### src/rtl/intctrl_prio.sv
// Prioritised interrupt controller: byte-lane register bus, edge/level sources, registered 68k-style IPL output.
// Define INTCTRL_VECTORED_EN to answer CPU iack cycles with a vector number; otherwise iack is ignored (autovectors).
module intctrl_prio #(
  parameter int         NUM_IRQ     = 8,
  parameter logic [7:0] VECTOR_BASE = 8'h40
) (
  input  logic               clk,
  input  logic               reset,
  input  logic [15:0]        data_write,
  output logic [15:0]        data_read,
  input  logic [7:0]         addr,
  input  logic               uds,
  input  logic               lds,
  input  logic               rw,
  input  logic               as,
  output logic               ack,
  input  logic               iack,
  input  logic [2:0]         iack_level,
  output logic [2:0]         ipl_n,
  input  logic [NUM_IRQ-1:0] interrupts
);

  localparam logic [1:0]  ST_IDLE  = 2'd0;
  localparam logic [1:0]  ST_ACK   = 2'd1;
  localparam logic [1:0]  ST_HOLD  = 2'd2;
  localparam logic [15:0] IRQ_MASK = 16'((32'd1 << NUM_IRQ) - 32'd1);

  logic [1:0]  state;
  logic        ctrl_en;
  logic [15:0] enable_r;
  logic [15:0] pending_r;
  logic [15:0] mode_r;
  logic [15:0] irq_p0;
  logic [2:0]  prio_r [16];

  logic [15:0] irq_in;
  logic [15:0] lane_mask;
  logic [15:0] wr_bits;
  logic [15:0] clr_bits;
  logic [15:0] set_bits;
  logic [15:0] pending_nxt;
  logic [15:0] active;
  logic [15:0] reg_rd;
  logic [15:0] rd_val;
  logic [6:0]  word;
  logic        go;
  logic        do_iack;
  logic        do_wr;
  logic        vec_hit;
  logic [3:0]  vec_idx;
  logic [2:0]  max_lvl;
  logic        unused_addr0;

  function automatic logic [15:0] merge(input logic [15:0] cur, input logic [15:0] wd,
                                        input logic [15:0] lanes);
    return ((cur & ~lanes) | (wd & lanes)) & IRQ_MASK;
  endfunction

  assign irq_in       = 16'(interrupts);
  assign word         = addr[7:1];
  assign unused_addr0 = addr[0];
  assign lane_mask    = {{8{uds}}, {8{lds}}};
  assign wr_bits      = data_write & lane_mask;

`ifdef INTCTRL_VECTORED_EN
  assign go      = (state == ST_IDLE) && as;
  assign do_iack = go && iack;
`else
  assign go      = (state == ST_IDLE) && as && !iack;
  assign do_iack = 1'b0;
`endif
  assign do_wr = go && !do_iack && !rw;

  // Descending scan so the lowest index wins a vector tie.
  always_comb begin
    active  = '0;
    max_lvl = '0;
    vec_hit = 1'b0;
    vec_idx = '0;
    for (int i = 15; i >= 0; i--) begin
      active[i] = ctrl_en && enable_r[i] && pending_r[i] && (prio_r[i] != 3'd0);
      if (active[i] && (prio_r[i] > max_lvl)) max_lvl = prio_r[i];
      if (active[i] && (prio_r[i] == iack_level)) begin
        vec_hit = 1'b1;
        vec_idx = 4'(i);
      end
    end
  end

  always_comb begin
    reg_rd = '0;
    case (word)
      7'd0: reg_rd[0] = ctrl_en;
      7'd1: reg_rd = enable_r;
      7'd2: reg_rd = pending_r;
      7'd3: reg_rd = mode_r;
      7'd4, 7'd5, 7'd6, 7'd7:
        for (int j = 0; j < 4; j++) reg_rd[4*j +: 3] = prio_r[{word[1:0], 2'(j)}];
      default: reg_rd = '0;
    endcase
  end

  always_comb begin
    rd_val = '0;
    if (do_iack) rd_val[7:0] = vec_hit ? (VECTOR_BASE + 8'(vec_idx)) : 8'h18;
    else if (rw) rd_val = reg_rd;
  end

  // Clears only bite on edge-mode bits; a same-cycle rising edge overrides them.
  always_comb begin
    clr_bits = (do_wr && (word == 7'd2)) ? wr_bits : '0;
    if (do_iack && vec_hit) clr_bits[vec_idx] = 1'b1;
  end

  assign set_bits    = irq_in & ~irq_p0 & enable_r;
  assign pending_nxt = IRQ_MASK & ((mode_r & (set_bits | (pending_r & ~clr_bits))) |
                                   (~mode_r & irq_in & enable_r));

  always_ff @(posedge clk) begin
    if (reset) begin
      state     <= ST_IDLE;
      ack       <= 1'b0;
      data_read <= '0;
      ipl_n     <= 3'b111;
      ctrl_en   <= 1'b0;
      enable_r  <= '0;
      pending_r <= '0;
      mode_r    <= '0;
      irq_p0    <= '0;
      for (int i = 0; i < 16; i++) prio_r[i] <= 3'd0;
    end else begin
      irq_p0    <= irq_in;
      pending_r <= pending_nxt;
      ipl_n     <= ~max_lvl;
      case (state)
        ST_IDLE: if (go) begin
          state     <= ST_ACK;
          ack       <= 1'b1;
          data_read <= rd_val;
        end
        ST_ACK: begin
          state     <= ST_HOLD;
          ack       <= 1'b0;
          data_read <= '0;
        end
        ST_HOLD: if (!as) state <= ST_IDLE;
        default: state <= ST_IDLE;
      endcase
      if (do_wr) begin
        case (word)
          7'd0: if (lds) ctrl_en <= data_write[0];
          7'd1: enable_r <= merge(enable_r, data_write, lane_mask);
          7'd3: mode_r <= merge(mode_r, data_write, lane_mask);
          7'd4, 7'd5, 7'd6, 7'd7:
            for (int j = 0; j < 4; j++) begin
              if ((j < 2) ? lds : uds)
                prio_r[{word[1:0], 2'(j)}] <= IRQ_MASK[{word[1:0], 2'(j)}] ?
                                              data_write[4*j +: 3] : 3'd0;
            end
          default: ;
        endcase
      end
    end
  end

endmodule
### config.mk
export PLATFORM = ihp-sg13g2
export DESIGN_NAME = intctrl_prio
export DESIGN_NICKNAME = d
export VERILOG_FILES = /design/src/rtl/intctrl_prio.sv
export SDC_FILE = /design/constraint.sdc
export NUM_CORES = 1
export LEC_CHECK = 0
export BUFFER_PORTS_ARGS = -buffer_cell sg13g2_buf_2
export CORE_MARGIN = 20
export CORE_UTILIZATION = 40
export CTS_CLUSTER_DIAMETER = 80
export DETAILED_ROUTE_END_ITERATION = 8
export GPL_TIMING_DRIVEN = 0
export SLEW_MARGIN = 15
export SYNTH_ARGS = -nofsm -noshare
export SYNTH_HDL_FRONTEND = slang
export SYNTH_SLANG_ARGS = --single-unit
### constraint.sdc
create_clock -name clk -period 2.1 [get_ports clk]
set_clock_uncertainty 0.1 [all_clocks]
set_input_delay 0.42 -clock clk [delete_from_list [all_inputs] [get_ports clk]]
set_output_delay 0.42 -clock clk [all_outputs]
set_load 0.1 [all_outputs]
[After elaboration in Yosys (flattened, before gate mapping)]
Memories as Yosys holds them, arrays and structs flattened.
Cells that the tools add are included.
W data, S select, Z words.
Word-level totals
  register bits after elaboration: 55
  latch bits: 0
  RAM bits: 48
  bits in read-only memories: 0
  input bits: 42
  output and inout bits: 20
  logic and storage cells: 167
  memories kept: 1
Cells by class
  add/subtract/negate cells: 0
  multiply operators: 0
  divide/modulo/power cells: 0
  magnitude comparators: 12
  equal/unequal tests: 11
  shift-type cells: 0
  muxes and demuxes: 57
  bitwise operators: 18
  reductions and logical operators: 59
Memories
  prio_r: depth 16, width 3, rd ports 12, clocked after Yosys merged registers in 0, write ports 16, line 34  | logic [2:0] prio_r [16];
Operators by type and width (count)
  $and A8 B8 Y8: 9
  $mux W3: 16
  $logic_and A1 B1 Y1: 36
  $mux W16: 2
  $not A8 Y8: 4
  $or A8 B8 Y8: 4
  $pmux W16 S2: 1
  $eq A7 B3 Y1 const B: 4
  $reduce_bool A3 Y1: 8
  $gt A3 B3 Y1: 7
  $mux W1: 21
  $lt A4 B5 Y1 const B: 4
  $mux W4: 4
  $eq A7 B2 Y1 const B: 2
  $pmux W3 S2: 2
  $pmux W3 S4: 1
  $reduce_or A3 Y1: 4
  $mux W8: 1
  $pmux W2 S4: 1
  $reduce_and A2 Y1: 4
  $eq A7 B1 Y1 const B: 1
  $logic_not A7 Y1: 1
  $pmux W1 S3: 2
  $pmux W2 S3: 1
  14 further kinds: 17

[Depth between registers and ports, before layout]
Gate-level depths: netlist of the first run.
  word-level depth: 27
  mapped depth: 16
  gate-level depth less buffers: 12

[Least setup slack after synthesis of the first run]
OpenSTA, ideal clock, no wires.
  path kind: register to register
  from: register ctrl_en
  to: register ipl_n[0]
  setup time: 0.127 ns
  arrival time: 1.686 ns
  data required time: 1.873 ns
  slack: 0.187 ns
  cell stages (with the launch flop): 17
  buffers on the path: 4
  clock period less this slack: 1.913 ns
  cells stage by stage: dfrbpq_1 -> buf_8 -> nand4_1 -> buf_2 -> and3_1 -> buf_4 -> or2_1 -> nand3_1 -> a22oi_1 -> a21oi_2 -> o21ai_1 -> nand4_1 -> buf_2 -> o21ai_1 -> a21oi_1 -> a21o_1 -> o21ai_1
On the way
  word-level cells in the longest chain between the ends: 27
  elaborated cells on any way between the ends: 48
  those cells by class: order compare (7); mux (8); bitwise (1); reduce/logical (32)
Ends and longest elaborated chain
  start, declared: line 29  | logic ctrl_en;
  start signal, assigned: line 151  | 7'd0: if (lds) ctrl_en <= data_write[0];
  $logic_and A1 B1 Y1 (3 in a row): line 81  | active[i] = ctrl_en && enable_r[i] && pending_r[i] && (prio_r[i] != 3'd0);
  $logic_and A1 B1 Y1: line 82  | if (active[i] && (prio_r[i] > max_lvl)) max_lvl = prio_r[i];
  $mux W3: line 82
  $gt A3 B3 Y1: line 82
  $logic_and A1 B1 Y1: line 82
  $mux W3: line 82
  $gt A3 B3 Y1: line 82
  $logic_and A1 B1 Y1: line 82
  [9 not listed]
  $mux W3: line 82
  $gt A3 B3 Y1: line 82
  $logic_and A1 B1 Y1: line 82
  $mux W3: line 82
  $gt A3 B3 Y1: line 82
  $logic_and A1 B1 Y1: line 82
  $mux W3 (*): line 82
  $not A3 Y3 (*): line 134  | ipl_n <= ~max_lvl;
  end signal, assigned: line 134
  end, declared: line 19  | output logic [2:0] ipl_n,
Mark *: on every way between the ends. The rest lies on a longest branch, timed or not.
A chain may end at the register's enable or synchronous reset.

[Worst setup path after layout of the first run]
Same ends and word-level chain as after synthesis.

==> flow_metrics.tcl, run 1 <==
set metrics [dict create \
    die_w_um 197 \
    min_path_type "reg -> reg" \
    ys_seq_area_share_pct 49.9 \
    numCtsBuffers 17 \
    cellPowerDensity_mw_per_mm2 362 \
    drive_gt1_share_pct 11.0 \
    start_util_pct 41.8 \
    netSwitchingFraction_pct 15.5 \
    fin_cells 851 \
    die-height_um 197 \
    p_leak_nw 758 \
    fin_nets 884 \
    h-tree-depth 4 \
    synth_warnings 1 \
    max_slew_margin_pct 82.9 \
    postPlaceCellArea_mm2 0.0112 \
    fillers 1365 \
    ys.flop_type "dfrbpq_1" \
    drv_fanout 1 \
    viasPerCell 6.01 \
    regArea_mm2 0.00495 \
    grt_max_degree 17 \
    rows 40 \
    n_antenna_cell 0 \
    final.min_clock_period_ns 2.24 \
    outcome "finished with violations" \
    holdWs_ns 0.171 \
    clockPowerShare_pct 38.5 \
    rsz0062_at_grt "yes" \
    fin_util_pct 52.7 \
    postSynthCellCount 607 \
    finalPower_mw 4.53 \
    tap_cells 0 \
    grt_usage_pct 8.31 \
    port_buffers 49 \
    grt_pass1_vias 4983 \
    ir_worst_vdd_uv 3680 \
    setup_slack_ns -0.141 \
    first_iter_violations 357 \
    crit_path_end_kind "flop" \
    critPathLaunchType "flop" \
    fin_crit_sh_pct 107 \
    hold_violations 0 \
    drv_slew 0 \
    setup_viol 2 \
    hpwl_um 18400 \
    syn2layout_area_growth_pct 26.2 \
    grt_pass1_wl_um 36100 \
    final_antenna_net_count 0 \
    power_frac_comb_pct 3.9 \
    power.switching_mw 0.700 \
    antenna_found_initial 0 \
    cts.hold.buffers_added 0 \
    clkSinkCount 101 \
    cts_tree "done" \
    ys_ff_latch 101 \
    grt_overflow 0 \
    drt_wl_total_um 24000 \
    crit_fanout 5 \
    power_frac_seq_pct 57.6 \
    dieArea_mm2 0.0390 \
    syn-cell-area_mm2 0.00991 \
    ys_types 34 \
    drc 0 \
    required_ns 2.18 \
    clock.fmax_ghz 0.446 \
    max_cap_viol_count 0 \
    clk_latency_ns 0.30 \
    violations "max-fanout violations, negative setup slack" \
    final_area_mm2 0.0125 \
    io_pins 62 \
    worstSetupPathType "reg -> reg" \
    vias 5117 \
    post_drt_wl_per_cell_um 28.2 \
    multi_input_area_mm2 0.00450 \
    clockBufferDepth 2 \
    gp_congestion 0.500 \
    avgSynthCellArea_um2 16.3 \
    place_ws_ns -0.442 \
    cp.arrival_ns 2.32 \
    worst_pin_slew_ns 0.429 \
    clock-root-buffer "buf_8" \
    p_int_mw 3.83 \
    fin_setup_tns_ns -0.208 \
    coreArea_mm2 0.0237 \
    dp.cells 779 \
    clk_pin_slew_worst_paths_ns 0.03 \
    first_pass_iters 4 \
]
[metal layers]
metal   track usage [%]  vias up  wire length [um]
Metal4            0.501        2              1690
Metal2             21.1     2327             12200
Metal3             12.6      210             10000
Metal5                0        -                38
Metal1                -     2578                 -
[critical path, cell delays in order (launching register included)]
cell and delay, ns:
dfrbpq_2 0.21, buf_1 0.10, nand3_1 0.12, nor3_1 0.12
o21ai_1 0.14, buf_1 0.10, buf_1 0.07, and3_2 0.09
o21ai_1 0.14, a21oi_2 0.13, buf_2 0.11, a21oi_2 0.06
nand4_1 0.13, buf_2 0.12, buf_1 0.07, buf_1 0.06
o21ai_1 0.04, a21oi_1 0.08, nor2_1 0.06, o21ai_1 0.06
[sequential cells by signal (all words and copies together) (netlist names)]
name / cells
prio_r: 48
data_read: 14
enable_r: 8
irq_p0: 8
mode_r: 8
pending_r: 8
ipl_n: 3
state: 2
ack: 1
ctrl_en: 1
[repair_timing]
action                                  CTS  global route
gates resized for setup                  10            13
pin swaps                                18            25
cloned                                    0             0
endpoints found under the setup margin    2            27
setup buffers                            27            21
[placed cells by master (no fill, tap or decap), types with 19 or more instances in the layout]
cell type,Yosys,final
inv_1,14,25
tiehi,1,101
dfrbpq_1,101,100
and2_1,36,36
nor2_1,34,32
o21ai_1,49,49
a21oi_1,37,34
buf_2,4,55
buf_1,42,102
a22oi_1,25,25
nand2_1,108,108
nor3_1,20,19
[synth_stat cells (2+ instances only)]
cell type | n | area (um2)
nand2_1 | 108 | 784
dfrbpq_1 | 101 | 4950
o21ai_1 | 49 | 445
buf_1 | 42 | 305
a21oi_1 | 37 | 336
and2_1 | 36 | 327
nor2_1 | 34 | 247
a22oi_1 | 25 | 271
nor3_1 | 20 | 181
nand3_1 | 18 | 163
nand4_1 | 17 | 185
nor2b_1 | 16 | 145
a21o_1 | 14 | 178
inv_1 | 14 | 76.2
mux4_1 | 13 | 495
mux2_1 | 12 | 218
and3_1 | 11 | 140
nand2b_1 | 10 | 90.7
a221oi_1 | 6 | 87.1
buf_2 | 4 | 36.3
or2_1 | 4 | 36.3
buf_8 | 2 | 47.2
nand3b_1 | 2 | 25.4
nor4_1 | 2 | 21.8
[cells by family (layout without fill, tap and decap cells)]
family	after synthesis	after routing	share of synthesized area [%]
mux	25	25	7.20
simple gates	284	284	24.4
flops	101	101	49.9
buf+inv	63	206	4.83
compound gates	132	132	13.4
other cells	2	103	0.147
[power groups by stage]
stage | Clock, mW | Sequential [mW] | Combinational [mW]
finish | 1.74 | 2.61 | 0.178
global placement | 0 | 2.63 | 0.159
global route | 1.84 | 2.61 | 0.193
CTS | 1.77 | 2.61 | 0.173
floorplan | 0 | 2.64 | 0.101
detailed placement | 0 | 2.63 | 0.172
[final cells by class]
cell class,count,area share (%)
sequential,101,39.6
multi-input combinational,441,36.0
timing repair buffer,119,8.32
clock buffer,17,5.99
tie,103,5.98
buffer,45,3.02
inverter,14,0.609
clock inverter,11,0.479
[final timing paths]
check | start | endpoint | slack [ns] | cells past startpoint
max | ctrl_en$_SDFFE_PP0P_ | ipl_n[0]$_SDFF_PP1_ | -0.14 | 19
min | prio_r[2][7]$_SDFFCE_PN0P_ | prio_r[2][7]$_SDFFCE_PN0P_ | 0.17 | 1
max reg2reg | ctrl_en$_SDFFE_PP0P_ | ipl_n[0]$_SDFF_PP1_ | -0.14 | 19
min reg2reg | prio_r[2][7]$_SDFFCE_PN0P_ | prio_r[2][7]$_SDFFCE_PN0P_ | 0.17 | 1
Note: power is estimated with default switching activity, not from simulation.
==> inputs of run 2 (changes only) <==
--- a/config.mk
+++ b/config.mk
@@ -11,6 +11,7 @@
 export CTS_CLUSTER_DIAMETER = 80
 export DETAILED_ROUTE_END_ITERATION = 8
 export GPL_TIMING_DRIVEN = 0
+export SETUP_SLACK_MARGIN = 0.02
 export SLEW_MARGIN = 15
 export SYNTH_ARGS = -nofsm -noshare
 export SYNTH_HDL_FRONTEND = slang
==> flow_metrics.tcl, run 2 (synthesized netlist as in run 1, its figures left out) <==
set metrics [dict create \
    outcome "finished with violations" \
    violations "max-fanout violations, negative setup slack" \
    clockBufferDepth 2 \
    clock-root-buffer "buf_8" \
    clock.fmax_ghz 0.437 \
    die_w_um 197 \
    setup_slack_ns -0.187 \
    n_antenna_cell 0 \
    start_util_pct 41.8 \
    path_buf_inv 5 \
    fin_cells 839 \
    power_frac_seq_pct 57.6 \
    clk_latency_ns 0.31 \
    min_path_type "reg -> reg" \
    die-height_um 197 \
    hold_violations 0 \
    dp.cells 779 \
    hold-path-endpoint "prio_r[2][7]$_SDFFCE_PN0P_" \
    cellPowerDensity_mw_per_mm2 364 \
    dieArea_mm2 0.0390 \
    clkSinkCount 101 \
    p_leak_nw 763 \
    final_cell_mix "nand2_1 (108), dfrbpq_1 (101), tiehi (101)" \
    syn2layout_area_growth_pct 25.4 \
    power_frac_comb_pct 3.9 \
    viasPerCell 6.02 \
    crit_path_end_kind "flop" \
    top_register "prio_r" \
    antenna_found_initial 0 \
    ir_worst_vdd_uv 3800 \
    cp.arrival_ns 2.36 \
    final_common_cell "nand2_1" \
    holdPathStages 1 \
    max_slew_margin_pct 82.3 \
    h-tree-depth 4 \
    grt_usage_pct 8.29 \
    critPathLaunchType "flop" \
    r2r_slack_ns -0.19 \
    rsz0062_at_grt "yes" \
    p_int_mw 3.83 \
    grt_overflow 0 \
    crit_family "compound AO/OA/AOI/OAI gates" \
    regArea_mm2 0.00495 \
    cts.hold.buffers_added 0 \
    slowest_delay_ns 0.21 \
    cp_slowest_cell "a221oi_1" \
    gp_congestion 0.500 \
    grt_pass1_wl_um 35900 \
    top_regs "prio_r: 48 flops, data_read: 14 flops" \
    post_drt_wl_per_cell_um 28.4 \
    clk_pin_slew_worst_paths_ns 0.03 \
    clockPowerShare_pct 38.5 \
    grt_pass1_vias 4986 \
    io_pins 62 \
    grt_max_degree 17 \
    drv_slew 0 \
    drv_fanout 1 \
    fin_crit_sh_pct 109 \
    first_iter_violations 377 \
    cts_tree "done" \
    fin_nets 872 \
    worst_pin_slew_ns 0.443 \
    setup_viol 2 \
    drt_wl_total_um 23800 \
    numCtsBuffers 17 \
    hpwl_um 18400 \
    min_from "prio_r[2][7]$_SDFFCE_PN0P_" \
    largest_register_ffs 48 \
    r2r_cells 16 \
    fillers 1371 \
    coreArea_mm2 0.0237 \
    final.min_clock_period_ns 2.29 \
    port_buffers 49 \
    final_antenna_net_count 0 \
    fin_setup_tns_ns -0.219 \
    power.switching_mw 0.698 \
    worstSetupPathType "reg -> reg" \
    holdWs_ns 0.171 \
    netSwitchingFraction_pct 15.4 \
    multi_input_area_mm2 0.00450 \
    first_pass_iters 4 \
    vias 5054 \
    rows 40 \
    crit_fanout 8 \
    drc 0 \
    required_ns 2.18 \
    finalPower_mw 4.53 \
    rr_startpoint "ctrl_en$_SDFFE_PP0P_" \
    max_cap_viol_count 0 \
    drive_gt1_share_pct 11.0 \
    crit_chain "buf_8, buf_16, nand4_1, a21o_1, buf_1, a221oi_1, buf_1, or2_1, buf_8, o21ai_1, o21ai_1, a22oi_1, nand2b_1, a21oi_1, a221oi_1, o21ai_1" \
    rr_endpoint "ipl_n[0]$_SDFF_PP1_" \
    tap_cells 0 \
    cp_common_cell "o21ai_1" \
]
-- run 2: cell count changes in the layout (fill, tap and decap cells not counted) --
cell,change
buf_1,-14
buf_2,+2
and3_1,+1
and3_2,-1
buf_4,-1
buf_8,+1
dfrbpq_1,+1
dfrbpq_2,-1
nor2_1,+1
nor2_2,-1
or2_1,+1
or2_2,-1
-- run 2: worst max-delay path by stage --
stage                                     from                    endpoint  slack [ns]  depth (start not counted)
final                     ctrl_en$_SDFFE_PP0P_         ipl_n[0]$_SDFF_PP1_       -0.19                         16
after detailed placement  ctrl_en$_SDFFE_PP0P_         ipl_n[0]$_SDFF_PP1_       -0.44                         17
after floorplan           ctrl_en$_SDFFE_PP0P_         ipl_n[0]$_SDFF_PP1_        0.19                         16
after global placement                 addr[7]  prio_r[0][3]$_SDFFCE_PN0P_       -0.18                          9
after global routing      ctrl_en$_SDFFE_PP0P_         ipl_n[0]$_SDFF_PP1_       -0.33                         16
after CTS                 ctrl_en$_SDFFE_PP0P_         ipl_n[0]$_SDFF_PP1_       -0.10                         16
-- run 2: area by class of cell --
cell class                      instances  share of cell area [%]
Sequential cell                       101                    39.8
Multi-Input combinational cell        441                    36.2
Timing Repair Buffer                  103                    7.26
Clock buffer                           17                    6.03
Tie cell                              103                    6.02
Buffer                                 49                    3.55
Inverter                               14                   0.613
Clock inverter                         11                   0.482
-- run 2: power by group through the flow --
stage | logic, mW | clock network, mW | registers (mW)
finish | 0.176 | 1.74 | 2.61
global route | 0.193 | 1.84 | 2.61
CTS | 0.173 | 1.77 | 2.61
detailed placement | 0.172 | 0 | 2.63
global placement | 0.159 | 0 | 2.63
floorplan | 0.101 | 0 | 2.64
-- run 2: worst register-to-register path, stage delays in order (launching register included) --
cell	delay (ns)
dfrbpq_1	0.19
buf_8	0.08
buf_16	0.07
nand4_1	0.20
a21o_1	0.19
buf_1	0.08
a221oi_1	0.21
buf_1	0.12
or2_1	0.09
buf_8	0.08
o21ai_1	0.11
o21ai_1	0.14
a22oi_1	0.10
nand2b_1	0.06
a21oi_1	0.07
a221oi_1	0.19
o21ai_1	0.10
-- run 2: routing by layer --
metal / global-route usage (%) / share of wire [%] / up-vias / routed length [um]
Metal5: 0 / 0 / - / 0
Metal4: 0.603 / 6.5 / 2 / 1550
Metal3: 12.7 / 42 / 206 / 10100
Metal2: 20.8 / 51 / 2293 / 12200
Metal1: - / - / 2553 / -
-- run 2: metrics by stage --
stage / setup WS, ns / utilization (%) / instance area (um2)
after floorplan: 0.187 / - / 10600
after global placement: -0.179 / 46.7 / 11100
after detailed placement: -0.442 / 47.4 / 11200
after CTS: -0.102 / 51.9 / 12300
after global routing: -0.333 / 52.3 / 12400
final: -0.187 / 52.3 / 12400
-- run 2: repair_timing --
item | CTS | global route
pin swaps | 21 | 15
endpoints found under the setup margin | 5 | 6
gates resized for setup | 12 | 7
setup buffers | 24 | 8
